**src/rtl/hazard_ctrl.sv**
```systemverilog
// ---------------------------------------------------------------------------
// hazard_ctrl
//
// Pipeline hazard and stall controller for the 5-stage RV32IF core
// (F/D/E/M/W). It compares the instruction sitting in D against the
// instruction in E. From that comparison it drives the PC enable and the
// pipeline-register enables and flushes, covering four cases:
//   - memory freezes (instruction or data memory not ready)
//   - branch / jump redirects resolved in E
//   - load-use bubbles (one bubble behind a load whose result D needs)
//   - CSR serialization (drain the pipe ahead of a SYSTEM instruction)
// It also keeps two free-running performance counters.
//
// Parameters:
//   CSR_DRAIN  bubble cycles inserted ahead of a CSR instruction (1..15)
//   CNT_W      width of the performance counters
//
// Ports:
//   clk            clock
//   rst_n          asynchronous reset, active-low
//   D_instruction  instruction in the D stage
//   D_valid        D stage holds a real instruction
//   E_valid        E stage holds a real instruction
//   E_is_load      E instruction is LW/LB/LH/LBU/LHU/FLW
//   E_rd_fp        E destination is in the FP register file
//   E_rd           E destination register index
//   E_redirect     E resolved a taken branch, JAL or JALR
//   I_mem_wait     instruction memory not ready
//   M_mem_wait     data memory not ready
//   pc_en          PC update enable
//   FD_en          F/D register enable
//   FD_flush       F/D register clear
//   DE_en          D/E register enable
//   DE_flush       D/E register clear (inserts a bubble)
//   EM_en          E/M register enable
//   MW_en          M/W register enable
//   stall_cnt      number of cycles with pc_en low
//   flush_cnt      number of accepted redirects
// ---------------------------------------------------------------------------
module hazard_ctrl #(
    parameter int CSR_DRAIN = 3,
    parameter int CNT_W     = 32
) (
    input  logic             clk,
    input  logic             rst_n,
    input  logic [31:0]      D_instruction,
    input  logic             D_valid,
    input  logic             E_valid,
    input  logic             E_is_load,
    input  logic             E_rd_fp,
    input  logic [4:0]       E_rd,
    input  logic             E_redirect,
    input  logic             I_mem_wait,
    input  logic             M_mem_wait,
    output logic             pc_en,
    output logic             FD_en,
    output logic             FD_flush,
    output logic             DE_en,
    output logic             DE_flush,
    output logic             EM_en,
    output logic             MW_en,
    output logic [CNT_W-1:0] stall_cnt,
    output logic [CNT_W-1:0] flush_cnt
);

    // Opcodes that matter for source-operand decode
    localparam logic [6:0] OP_LOAD   = 7'b0000011;
    localparam logic [6:0] OP_IMM    = 7'b0010011;
    localparam logic [6:0] OP_JALR   = 7'b1100111;
    localparam logic [6:0] OP_STORE  = 7'b0100011;
    localparam logic [6:0] OP_BRANCH = 7'b1100011;
    localparam logic [6:0] OP_REG    = 7'b0110011;
    localparam logic [6:0] OP_FLW    = 7'b0000111;
    localparam logic [6:0] OP_FSW    = 7'b0100111;
    localparam logic [6:0] OP_SYSTEM = 7'b1110011;
    localparam logic [6:0] OP_FP     = 7'b1010011;

    // The CSR instruction itself consumes the first bubble cycle, so the
    // counter is loaded with one less than the total bubble count.
    localparam logic [3:0]       DRAIN_LOAD = 4'(CSR_DRAIN - 1);
    localparam logic [CNT_W-1:0] CNT_ONE    = {{(CNT_W-1){1'b0}}, 1'b1};

    typedef enum logic [1:0] {
        RUN   = 2'b00,
        DRAIN = 2'b01,
        ISSUE = 2'b10
    } state_t;

    state_t      state;
    state_t      state_next;
    logic [3:0]  drain_cnt;
    logic [3:0]  drain_next;

    logic [6:0]  opcode;
    logic [4:0]  rs1;
    logic [4:0]  rs2;
    logic        funct3_msb;

    logic        rs1_int_used;
    logic        rs2_int_used;
    logic        rs1_fp_used;
    logic        rs2_fp_used;

    logic        int_match;
    logic        fp_match;
    logic        lu;
    logic        freeze;
    logic        csr_start;

    // Only the opcode, source fields and funct3[2] are needed here.
    logic        unused_fields;

    assign opcode        = D_instruction[6:0];
    assign rs1           = D_instruction[19:15];
    assign rs2           = D_instruction[24:20];
    assign funct3_msb    = D_instruction[14];
    assign unused_fields = ^{D_instruction[31:25], D_instruction[13:12],
                             D_instruction[11:7]};

    // Work out which register-file sources the D instruction actually
    // reads. SYSTEM only reads rs1 for the register forms of CSRRW/S/C.
    // The immediate forms (funct3[2]=1) carry a zimm in that field
    // instead of a register index.
    always_comb begin
        rs1_int_used = 1'b0;
        rs2_int_used = 1'b0;
        rs1_fp_used  = 1'b0;
        rs2_fp_used  = 1'b0;
        case (opcode)
            OP_LOAD, OP_IMM, OP_JALR, OP_FLW: begin
                rs1_int_used = 1'b1;
            end
            OP_STORE, OP_BRANCH, OP_REG: begin
                rs1_int_used = 1'b1;
                rs2_int_used = 1'b1;
            end
            OP_FSW: begin
                rs1_int_used = 1'b1;
                rs2_fp_used  = 1'b1;
            end
            OP_SYSTEM: begin
                rs1_int_used = ~funct3_msb;
            end
            OP_FP: begin
                rs1_fp_used = 1'b1;
                rs2_fp_used = 1'b1;
            end
            default: begin
            end
        endcase
    end

    // Load-use detection. x0 never carries a loaded value, so an integer
    // match on index 0 is harmless. f0 is an ordinary FP register, so an
    // FP match on index 0 still counts.
    assign int_match = ~E_rd_fp && (E_rd != 5'd0) &&
                       ((rs1_int_used && (rs1 == E_rd)) ||
                        (rs2_int_used && (rs2 == E_rd)));
    assign fp_match  = E_rd_fp &&
                       ((rs1_fp_used && (rs1 == E_rd)) ||
                        (rs2_fp_used && (rs2 == E_rd)));
    assign lu        = D_valid && E_valid && E_is_load && (int_match || fp_match);

    assign freeze    = I_mem_wait || M_mem_wait;
    assign csr_start = D_valid && (opcode == OP_SYSTEM);

    // State register and drain counter. A reset at any point drops
    // an in-progress drain.
    always_ff @(posedge clk or negedge rst_n) begin
        if (!rst_n) begin
            state     <= RUN;
            drain_cnt <= 4'd0;
        end else begin
            state     <= state_next;
            drain_cnt <= drain_next;
        end
    end

    // Next-state logic. A freeze holds everything. A redirect always
    // returns to RUN because the CSR (if any) is being flushed. The drain
    // leaves for ISSUE on the non-frozen cycle that takes the counter
    // to zero. With CSR_DRAIN=1 the single bubble is the entry cycle, so
    // RUN goes straight to ISSUE.
    always_comb begin
        state_next = state;
        drain_next = drain_cnt;
        if (freeze) begin
            state_next = state;
            drain_next = drain_cnt;
        end else if (E_redirect) begin
            state_next = RUN;
            drain_next = 4'd0;
        end else begin
            case (state)
                RUN: begin
                    if (!lu && csr_start) begin
                        drain_next = DRAIN_LOAD;
                        state_next = (DRAIN_LOAD == 4'd0) ? ISSUE : DRAIN;
                    end
                end
                DRAIN: begin
                    if (drain_cnt <= 4'd1) begin
                        drain_next = 4'd0;
                        state_next = ISSUE;
                    end else begin
                        drain_next = drain_cnt - 4'd1;
                    end
                end
                ISSUE: begin
                    state_next = RUN;
                end
                default: begin
                    state_next = RUN;
                    drain_next = 4'd0;
                end
            endcase
        end
    end

    // Output decode, highest priority first: freeze, redirect, then the
    // state-dependent stall. The bubble pattern (hold PC and F/D, clear
    // D/E, let E/M and M/W drain) serves both load-use and CSR drain.
    // ISSUE lets the CSR move into E with no hazard checks.
    always_comb begin
        pc_en    = 1'b1;
        FD_en    = 1'b1;
        FD_flush = 1'b0;
        DE_en    = 1'b1;
        DE_flush = 1'b0;
        EM_en    = 1'b1;
        MW_en    = 1'b1;
        if (freeze) begin
            pc_en    = 1'b0;
            FD_en    = 1'b0;
            FD_flush = 1'b0;
            DE_en    = 1'b0;
            DE_flush = 1'b0;
            EM_en    = 1'b0;
            MW_en    = 1'b0;
        end else if (E_redirect) begin
            FD_flush = 1'b1;
            DE_flush = 1'b1;
        end else begin
            case (state)
                RUN: begin
                    if (lu || csr_start) begin
                        pc_en    = 1'b0;
                        FD_en    = 1'b0;
                        DE_flush = 1'b1;
                    end
                end
                DRAIN: begin
                    pc_en    = 1'b0;
                    FD_en    = 1'b0;
                    DE_flush = 1'b1;
                end
                default: begin
                end
            endcase
        end
    end

    // Performance counters. Frozen cycles count as stalls because the PC
    // is held. A redirect only counts once the pipe actually moves.
    always_ff @(posedge clk or negedge rst_n) begin
        if (!rst_n) begin
            stall_cnt <= '0;
            flush_cnt <= '0;
        end else begin
            if (!pc_en) begin
                stall_cnt <= stall_cnt + CNT_ONE;
            end
            if (!freeze && E_redirect) begin
                flush_cnt <= flush_cnt + CNT_ONE;
            end
        end
    end

endmodule

```
**config.mk**
```make
export PLATFORM = asap7
export DESIGN_NAME = hazard_ctrl
export DESIGN_NICKNAME = d
export VERILOG_FILES = /design/src/rtl/hazard_ctrl.sv
export SDC_FILE = /design/constraint.sdc
export NUM_CORES = 1
export LEC_CHECK = 0
export CORE_UTILIZATION = 46
export CORNER = TC
export DETAILED_ROUTE_END_ITERATION = 12
export DONT_BUFFER_PORTS = 1
export GPL_ROUTABILITY_DRIVEN = 0
export PLACE_DENSITY_LB_ADDON = 0.08
export SYNTH_ARGS = -nofsm -noshare
export SYNTH_HDL_FRONTEND = slang
export SYNTH_SLANG_ARGS = --single-unit
```
**constraint.sdc**
```tcl
# times in ps, capacitances in fF
create_clock -name clk -period 670 [get_ports clk]
set_input_delay 67 -clock clk [delete_from_list [all_inputs] [get_ports clk]]
set_output_delay 67 -clock clk [all_outputs]
set_load 10 [all_outputs]
```
==> run_results.csv, run 1 <==
group,metric,value,unit
floorplanning,die_h,13.10,um
route,drt-initial-drc-count,55,
floorplanning,start_util,47.38,%
synthesis,synth_top_area_share,46.85,%
placed_design,place_ws,227.9,ps
clock_tree,cts_setup_buffers,0,
layout,area_growth,11.97,%
synthesis,yosys.cell_types.count,27,
sta,hold_viol_final,0,
clock_tree,postCtsHoldBufs,1,
setup_path,r2r_end,"stall_cnt[30]$_DFFE_PN0N_",
route,route.detailed.drc,0,
synthesis,ys.flop_type,"DFFASRHQNx1",
setup_path,crit_top_cell,"OR5x1",
synthesis,synth_seq_cells,70,
sta,fmax,2244,MHz
layout,register_area,26.54,um2
route,viasPerCell,6.676,
layout,final_util,53.05,%
setup_path,end_kind,"flop",
setup_path,cp.required,716,ps
setup_path,cp_max_fo,13,
synthesis,synth_xor_area_share,19.02,%
synthesis,ys_warn_count,1,
route,first_pass_iters,2,
power_and_ir_drop,power_leakage,40.48,nW
sta,period_minus_slack,445.6,ps
clock_tree,h-tree-depth,3,
synthesis,yosys.area_share.simple,20.88,%
setup_path,crit_chain,"OR3x1, OR5x1, OR5x1, OR3x1, OR2x2, OR5x1, XNOR2x2",
layout,n_fill_cell,667,
synthesis,synthAdderAreaFrac,0,%
power_and_ir_drop,p_per_area,6576,mW/mm2
route,drt_wl_total,979,um
sta,worst_slack,224.4,ps
setup_path,r2r-start,"stall_cnt[2]$_DFFE_PN0N_",
sta,setup_violations,0,
power_and_ir_drop,ir_worst_vdd,3249,uV
outcome,status,"finished, final reports clean",
floorplanning,die_x,13.10,um
route,avgRoutedWirePerCell,1.833,um
floorplanning,die_area,171.5,um2
setup_path,reg2reg_depth,7,
sta,slew_headroom,41.06,%
setup_path,critical-path-top-delay-family,"simple AND/OR/NAND/NOR gates",
clock_tree,cts_tree,"built",
synthesis,synthCells,378,
sta,period_share,66.50,%
synthesis,synth_most_common_cell,"INVx1",
floorplanning,coreArea,119.6,um2
setup_path,cp-start-kind,"flop",
clock_tree,root_buffer,"BUFx4",
setup_path,rrSetupSlack,224,ps
synthesis,synth_comb_area_leader,"simple AND/OR/NAND/NOR gates",
setup_path,cpPeakStageDelay,84,ps
synthesis,yosys.area.top_type,"DFFASRHQNx1",
layout,multiInputGateArea,25.84,um2
grt,grt_pass1_vias,3448,
sta,worst_clock_skew,4.247,ps
clock_tree,insertion_delay,63,ps
grt,grt_pass1_wl,1596,um
synthesis,avgSynthCellArea,0.1498,um2
layout,fin_nets,496,
sta,whs,0.3539,ps
layout,final_layout_size_suffix_gt1_share,23.57,%
setup_path,crit_type,"reg -> reg",
placed_design,dp_hpwl,726.7,um
job,maxCapViolCount,0,
synthesis,yosysSeqAreaShare,46.85,%
layout,n_antenna_cell,0,
route,final_antenna_net_count,0,
setup_path,slowest_stage,"OR5x1",
sta,slew_viol_final,0,
placed_design,port_buffers,0,
grt,grt_overflow,0,
clock_tree,numCtsBuffers,9,
floorplanning,ios,117,
clock_tree,clk_pin_slew,23,ps
synthesis,syn_area,56.64,um2
grt,track_usage,7.368,%
setup_path,critPathArrivalTime,491,ps
setup_path,critPathBufInv,0,
route,vias,3565,
synthesis,synth_compound_area_share,5.714,%
clock_tree,cts_sinks,70,
synthesis,async_flop_share,100.0,%
clock_tree,cts_buffer_depth,2,
sta,rsz0062_at_grt,"no",
synthesis,netlist_top_cells_area,"DFFASRHQNx1 47%, XNOR2x2 16%, INVx1 6.0%, OR3x1 4.9%, OR5x1 4.7%",
floorplanning,row_count,40,
hold_path,hold_class,"in -> async",
sta,worst_slew_pin_slew,188.6,ps
grt,grt_max_degree,71,
synthesis,synth_commonest_cells,"78 x INVx1, 70 x DFFASRHQNx1, 55 x XNOR2x2, 32 x OR3x1",
sta,finalSetupTns,0,ps
[logic make-up (layout without fill, tap and decap cells)]
kind of cell / Yosys count / in the layout
other cells: 1 / 70
buf+inv: 89 / 96
flops: 70 / 70
compound gates: 30 / 30
simple gates: 121 / 121
xor+xnor: 67 / 67
[metrics by stage]
| stage | power (mW) | cell area, um2 | std cells |
|---|---|---|---|
| after floorplan | 0.3157 | 59.66 | 447 |
| after global placement | 0.3236 | 61.35 | 518 |
| after detailed placement | 0.3249 | 61.35 | 518 |
| after CTS | 0.4206 | 63.42 | 534 |
| after global routing | 0.4313 | 63.42 | 534 |
| final | 0.4171 | 63.42 | 534 |
[cell usage in the layout, fill, tap and decap left out, drive strengths merged]
cell and instances:
XNOR2 57, OR4 23, BUF 17, OR2 10
AO221 1, OAI21 6, OA21 4, NOR2 8
AND2 9, NOR3 2, AOI21 5, XOR2 10
INV 79, OA211 1, AO32 2, OR3 32
AO22 2, DFFASRHQN 70, AND3 4, AO21 9
OR5 23, TIEHI 70, NAND3 1, NAND2 8
AND4 1
[state kept, by name (all words and copies together) (netlist names)]
register / count
flush_cnt: 32
stall_cnt: 32
drain_cnt: 4
state: 2
[worst max path at each step]
stage	startpoint	to	slack, ps	cells after the start
2_1_floorplan	D_instruction[22]	pc_en	243	8
3_5_place_dp	stall_cnt[2]$_DFFE_PN0N_	stall_cnt[30]$_DFFE_PN0N_	228	7
5_1_grt	stall_cnt[2]$_DFFE_PN0N_	stall_cnt[30]$_DFFE_PN0N_	212	7
6_report	stall_cnt[2]$_DFFE_PN0N_	stall_cnt[30]$_DFFE_PN0N_	224	7
3_3_place_gp	stall_cnt[2]$_DFFE_PN0N_	stall_cnt[30]$_DFFE_PN0N_	229	7
4_1_cts	stall_cnt[2]$_DFFE_PN0N_	stall_cnt[30]$_DFFE_PN0N_	225	7
[metal layers]
metal / up-vias / routed length (um) / global-route usage, %
M1: 1312 / - / -
M2: 1964 / 345 / 15.52
M3: 233 / 440 / 13.45
M4: 56 / 137 / 4.525
M5: 0 / 56 / 3.278
M6: 0 / 0 / 0
M7: - / 0 / 0
[layout make-up]
class	instances	area share, %
inverters	78	5.379
flip-flops and latches	70	41.84
clock buffers	14	2.851
repair buffers	3	0.5517
multi-input cells	218	40.74
well taps	80	3.678
clock inverters	1	0.1379
tie cells	70	4.828
[power breakdown]
part | internal (mW) | switching (mW) | total (mW)
Combinational | 0.0435 | 0.124 | 0.167
Clock | 0.0511 | 0.0423 | 0.0934
Sequential | 0.133 | 0.0237 | 0.156
Note: power is estimated with default switching activity, not from simulation.
==> inputs of run 2 (changes only) <==
clock period = 380 ps   (was 670 ps; I/O delays follow)
==> run 2 against run 1 <==
Effect of this change: the flow now finishes with violations (hold timing, setup timing); largest cell class unchanged; power rose by 77%; die area stayed put; critical path depth did not move; register-to-register slack lost 230 ps; worst hold slack worse by 5.9 ps; global-route usage is 0.052 points higher; flip-flop and latch count stayed put.
==> run_results.csv, run 2 (same netlist as run 1, synthesis figures left out) <==
group,metric,value,unit
outcome,status,"finished, violations left",
outcome,violations,"hold timing, setup timing",
clock_tree,root_buffer,"BUFx4",
floorplanning,die_area,171.5,um2
power_and_ir_drop,power_leakage,44.89,nW
floorplanning,start_util,47.38,%
setup_path,end_kind,"flop",
setup_path,cp.required,421,ps
floorplanning,coreArea,119.6,um2
clock_tree,cts_buffer_depth,2,
sta,worst_slack,-6.251,ps
clock_tree,cts_tree,"built",
sta,worst_clock_skew,4.262,ps
hold_path,hold_class,"in -> async",
route,m3_length,449,um
power_and_ir_drop,internal_power,0.4048,mW
sta,period_minus_slack,386.3,ps
sta,fmax,2589,MHz
sta,rsz0062_at_grt,"yes",
floorplanning,die_x,13.10,um
floorplanning,row_count,40,
sta,period_share,101.6,%
sta,setup_violations,3,
setup_path,crit_type,"reg -> reg",
setup_path,crit_top_cell,"OR5x1",
route,wl_m4,131,um
job,maxCapViolCount,0,
route,vias,3576,
power_and_ir_drop,p_per_area,11220,mW/mm2
grt,track_usage,7.420,%
power_and_ir_drop,ir_worst_vdd,6280,uV
grt,grt_pass1_wl,1608,um
route,drt-initial-drc-count,69,
clock_tree,numCtsBuffers,9,
power_and_ir_drop,power.switching,0.3340,mW
floorplanning,die_h,13.10,um
setup_path,crit_chain,"OR3x1, OR5x1, OR5x1, OR5x1, OR5x1, OR4x1, XNOR2x1",
route,viasPerCell,6.340,
power_and_ir_drop,pwr-share-seq,35.5,%
grt,grt_pass1_vias,3499,
setup_path,critPathArrivalTime,427,ps
clock_tree,insertion_delay,61,ps
route,first_pass_iters,3,
route,m2Wirelength,375,um
clock_tree,cts_sinks,70,
power_and_ir_drop,totalPowerFinal,0.7388,mW
placed_design,port_buffers,0,
placed_design,dp_hpwl,754,um
clock_tree,h-tree-depth,3,
power_and_ir_drop,combPwrFrac,45.5,%
sta,slew_viol_final,0,
setup_path,slowest_stage,"DFFASRHQNx1",
route,final_antenna_net_count,0,
layout,final_layout_size_suffix_gt1_share,28.31,%
route,route.detailed.drc,0,
grt,grt_overflow,0,
layout,fin_nets,528,
setup_path,cp_max_fo,4,
sta,slew_headroom,58.09,%
layout,n_antenna_cell,0,
sta,finalSetupTns,-16.64,ps
layout,final_cell_mix,"78 x INVx1, 70 x DFFASRHQNx1, 70 x TIEHIx1",
layout,area_growth,16.29,%
layout,final_common_cell,"INVx1",
setup_path,cpPeakStageDelay,63,ps
floorplanning,ios,117,
power_and_ir_drop,swShare,45.21,%
layout,reg_top3,"flush_cnt: 32 flops, stall_cnt: 32 flops, drain_cnt: 4 flops",
route,drt_wl_total,1007,um
route,avgRoutedWirePerCell,1.785,um
sta,whs,-5.549,ps
grt,grt_max_degree,71,
power_and_ir_drop,clkPwrFrac,19.0,%
setup_path,cp-start-kind,"flop",
clock_tree,clk_pin_slew,22,ps
sta,worst_slew_pin_slew,134.1,ps
sta,hold_viol_final,2,
[run 2: metal layers]
layer / vias to the layer above / GRT usage [%] / part of all wire, %
M4: 55 / 4.359 / 13
M2: 1947 / 15.85 / 37
M5: 0 / 2.960 / 5.1
M1: 1373 / - / -
M3: 201 / 13.76 / 45
M6: 0 / 0 / 0
M7: - / 0 / 0
[run 2: path summary, 6_finish.rpt]
path | from | to | slack (ps) | cells after the start
max | flush_cnt[2]$_DFFE_PN0P_ | flush_cnt[30]$_DFFE_PN0P_ | -6 | 7
min | rst_n | flush_cnt[13]$_DFFE_PN0P_ | -6 | 2
max reg2reg | flush_cnt[2]$_DFFE_PN0P_ | flush_cnt[30]$_DFFE_PN0P_ | -6 | 7
min reg2reg | drain_cnt[3]$_DFFE_PN0P_ | drain_cnt[3]$_DFFE_PN0P_ | 61 | 1
max in group asynchronous | rst_n | stall_cnt[6]$_DFFE_PN0N_ | 336 | 2
min in group clk | E_redirect | flush_cnt[0]$_DFFE_PN0P_ | 11 | 3
[run 2: repair_timing]
item                                    4_1_cts  5_1_grt
endpoints found under the hold margin        71        0
setup buffers                                 1        5
endpoints found under the setup margin        3        5
hold buffers                                  3        0
pin swaps                                     3       13
[run 2: per-stage QoR]
stage	worst slack, ps	instances	cell area, um2	util [%]
floorplan	-19.70	447	59.66	-
global placement	-6.018	542	63.51	53.12
detailed placement	-7.116	542	63.51	53.12
CTS	-8.617	559	65.44	54.73
global route	-12.66	564	65.87	55.10
finish	-6.251	564	65.87	55.10
[run 2: area by class of cell]
| class | count | area (um2) |
|---|---|---|
| clock inverters | 1 | 0.07290 |
| fillers | 677 | 53.68 |
| clock buffers | 12 | 1.443 |
| inverters | 78 | 3.412 |
| multi-input cells | 218 | 25.84 |
| flip-flops and latches | 70 | 26.54 |
| repair buffers | 35 | 3.178 |
| well taps | 80 | 2.333 |
| tie cells | 70 | 3.062 |
[run 2: power groups by stage]
stage	sequential (mW)	combinational (mW)	clock [mW]
after floorplan	0.269	0.288	0
after detailed placement	0.268	0.331	0
after global placement	0.268	0.330	0
after CTS	0.263	0.337	0.144
final	0.262	0.336	0.140
after global routing	0.265	0.349	0.151
[run 2: worst max-delay path: cells and delay by family, from the launching register on]
kind | cells | cell delay (ps)
and+or+nand+nor | 6 | 288
DFF | 1 | 63
xor gates and xnor gates | 1 | 14
==> inputs of run 3 (changes only) <==
CELL_PAD_IN_SITES_DETAIL_PLACEMENT = 0   (was not set)
CELL_PAD_IN_SITES_GLOBAL_PLACEMENT = 1   (was not set)
CORE_UTILIZATION = 45   (was 46)
SETUP_SLACK_MARGIN = 2.0   (was not set)
==> run 3 against run 2 <==
Effect of this change: the flow finishes with violations (setup timing); flip-flop and latch count unchanged; critical path depth unchanged; clock skew down 0.38 ps; routed wire length up 1.7%; worst hold slack better by 15 ps; clock power up 10%; utilization down 1.3 points; die area up 1.9%; non-clock buffer count up 5; critical path type unchanged.
==> run_results.csv, run 3 (same netlist as run 1, synthesis figures left out) <==
group,metric,value,unit
layout,reg_top3,"flush_cnt: 32 flops, stall_cnt: 32 flops, drain_cnt: 4 flops",
route,drt-initial-drc-count,41,
sta,hold_viol_final,0,
sta,slew_headroom,64.88,%
route,avgRoutedWirePerCell,1.784,um
floorplanning,coreArea,123.7,um2
placed_design,placed_cells,548,
setup_path,crit_top_cell,"OR5x1",
power_and_ir_drop,p_per_area,11360,mW/mm2
power_and_ir_drop,totalPowerFinal,0.7567,mW
clock_tree,clk_pin_slew,22,ps
route,drt_wl_total,1024,um
floorplanning,die_h,13.22,um
sta,setup_violations,3,
sta,worst_clock_skew,3.883,ps
sta,worst_slew_pin_slew,112.4,ps
hold_path,min_from,"E_redirect",
clock_tree,root_buffer,"BUFx4",
grt,grtUsagem2,15.77,%
layout,n_antenna_cell,0,
sta,worst_slack,-2.229,ps
floorplanning,start_util,45.78,%
floorplanning,die_x,13.22,um
setup_path,r2r_end,"flush_cnt[30]$_DFFE_PN0P_",
clock_tree,numCtsBuffers,9,
hold_path,min_to,"flush_cnt[0]$_DFFE_PN0P_",
setup_path,critical-path-top-delay-family,"simple AND/OR/NAND/NOR gates",
floorplanning,ios,117,
sta,period_share,100.6,%
clock_tree,cts_tree,"built",
floorplanning,row_count,41,
sta,fmax,2616,MHz
hold_path,hold_path_depth,3,
outcome,status,"finished, violations left",
layout,fin_cells,574,
layout,final_layout_size_suffix_gt1_share,29.47,%
route,route.detailed.drc,0,
setup_path,critPathArrivalTime,425,ps
route,first_pass_iters,3,
grt,busiest_layer,"M2",
layout,fin_nets,533,
layout,area_growth,17.61,%
setup_path,end_kind,"flop",
placed_design,port_buffers,0,
power_and_ir_drop,power_leakage,45.85,nW
floorplanning,die_area,174.7,um2
clock_tree,cts_buffer_depth,2,
sta,slew_viol_final,0,
grt,grt_max_degree,71,
route,m2Wirelength,399,um
setup_path,cp-start-kind,"flop",
grt,grtUsagem3,14.12,%
setup_path,reg2reg_depth,7,
route,m3_length,477,um
power_and_ir_drop,ir_worst_vdd,7167,uV
route,wl_m4,98,um
clock_tree,cts_sinks,70,
placed_design,dp_hpwl,762.5,um
setup_path,crit_chain,"OR3x1, OR5x1, OR5x1, OR5x1, OR5x1, OR4x1, XNOR2x1",
layout,final_common_cell,"INVx1",
clock_tree,h-tree-depth,3,
setup_path,crit_type,"reg -> reg",
job,maxCapViolCount,0,
sta,rsz0062_at_grt,"yes",
setup_path,cp_max_fo,4,
grt,globalRoutem4Util,3.435,%
grt,grt_pass1_vias,3602,
hold_path,hold_class,"in -> reg",
grt,grt_overflow,0,
layout,final_cell_mix,"78 x INVx1, 70 x DFFASRHQNx1, 70 x TIEHIx1",
route,viasPerCell,6.427,
setup_path,rrSetupSlack,-2,ps
route,vias,3689,
setup_path,critPathBufInv,0,
layout,final_util,53.84,%
setup_path,slowest_stage,"DFFASRHQNx1",
sta,whs,9.633,ps
grt,grt_pass1_wl,1658,um
setup_path,r2r-start,"flush_cnt[0]$_DFFE_PN0P_",
route,final_antenna_net_count,0,
sta,period_minus_slack,382.2,ps
grt,track_usage,7.325,%
placed_design,place_ws,-3.792,ps
setup_path,cp.required,422,ps
outcome,violations,"setup timing",
setup_path,cpPeakStageDelay,64,ps
clock_tree,insertion_delay,63,ps
run 3: changes by cell type in the layout (fill, tap and decap cells not counted), sizes merged:
cell  change
BUF       +7
INV       +1
run 3: per-layer routing:
metal,vias to the layer above,share of wire [%]
M4,62,9.6
M6,0,0
M2,2042,39
M7,-,0
M3,197,47
M5,0,4.8
M1,1388,-
run 3: layout make-up:
class | count | area (um2)
timing repair buffer | 40 | 3.601
tie | 70 | 3.062
sequential | 70 | 26.54
clock buffer | 14 | 1.618
multi-input combinational | 218 | 25.84
tap | 82 | 2.391
fill | 696 | 57.12
clock inverter | 2 | 0.1604
inverter | 78 | 3.412
run 3: tightest hold or removal path: stages:
cell and delay (ps):
BUFx2 14, NAND2x1 10, XNOR2x2 26
run 3: power breakdown:
| part | internal (mW) | total, mW | switching [mW] |
|---|---|---|---|
| logic | 0.103 | 0.340 | 0.237 |
| registers | 0.234 | 0.262 | 0.0286 |
| clock network | 0.0783 | 0.154 | 0.0761 |
| total | 0.415 | 0.757 | 0.341 |
run 3: worst max-delay path by stage:
stage / endpoint / cells after the start / slack [ps] / start
after floorplan: flush_cnt[26]$_DFFE_PN0P_ / 7 / -20 / flush_cnt[2]$_DFFE_PN0P_
after global placement: flush_cnt[26]$_DFFE_PN0P_ / 7 / -4 / flush_cnt[0]$_DFFE_PN0P_
after detailed placement: flush_cnt[26]$_DFFE_PN0P_ / 7 / -4 / flush_cnt[0]$_DFFE_PN0P_
after CTS: flush_cnt[30]$_DFFE_PN0P_ / 7 / -1 / flush_cnt[2]$_DFFE_PN0P_
after global routing: flush_cnt[30]$_DFFE_PN0P_ / 7 / -12 / flush_cnt[2]$_DFFE_PN0P_
final: flush_cnt[30]$_DFFE_PN0P_ / 7 / -2 / flush_cnt[0]$_DFFE_PN0P_
run 3: what timing repair did:
| action | CTS | global route |
|---|---|---|
| setup endpoints to repair | 7 | 9 |
| setup buffers | 5 | 1 |
| hold buffers | 3 | 1 |
| endpoints found under the hold margin | 71 | 2 |
| pin swaps | 11 | 4 |
run 3: metrics by stage:
| step | cell area, um2 | setup TNS, ps |
|---|---|---|
| 3_5_place_dp | 63.92 | -9.225 |
| 6_report | 66.62 | -2.761 |
| 4_1_cts | 66.46 | -1.224 |
| 3_3_place_gp | 63.92 | -5.786 |
| 2_1_floorplan | 59.66 | -119.3 |
| 5_1_grt | 66.62 | -59.68 |
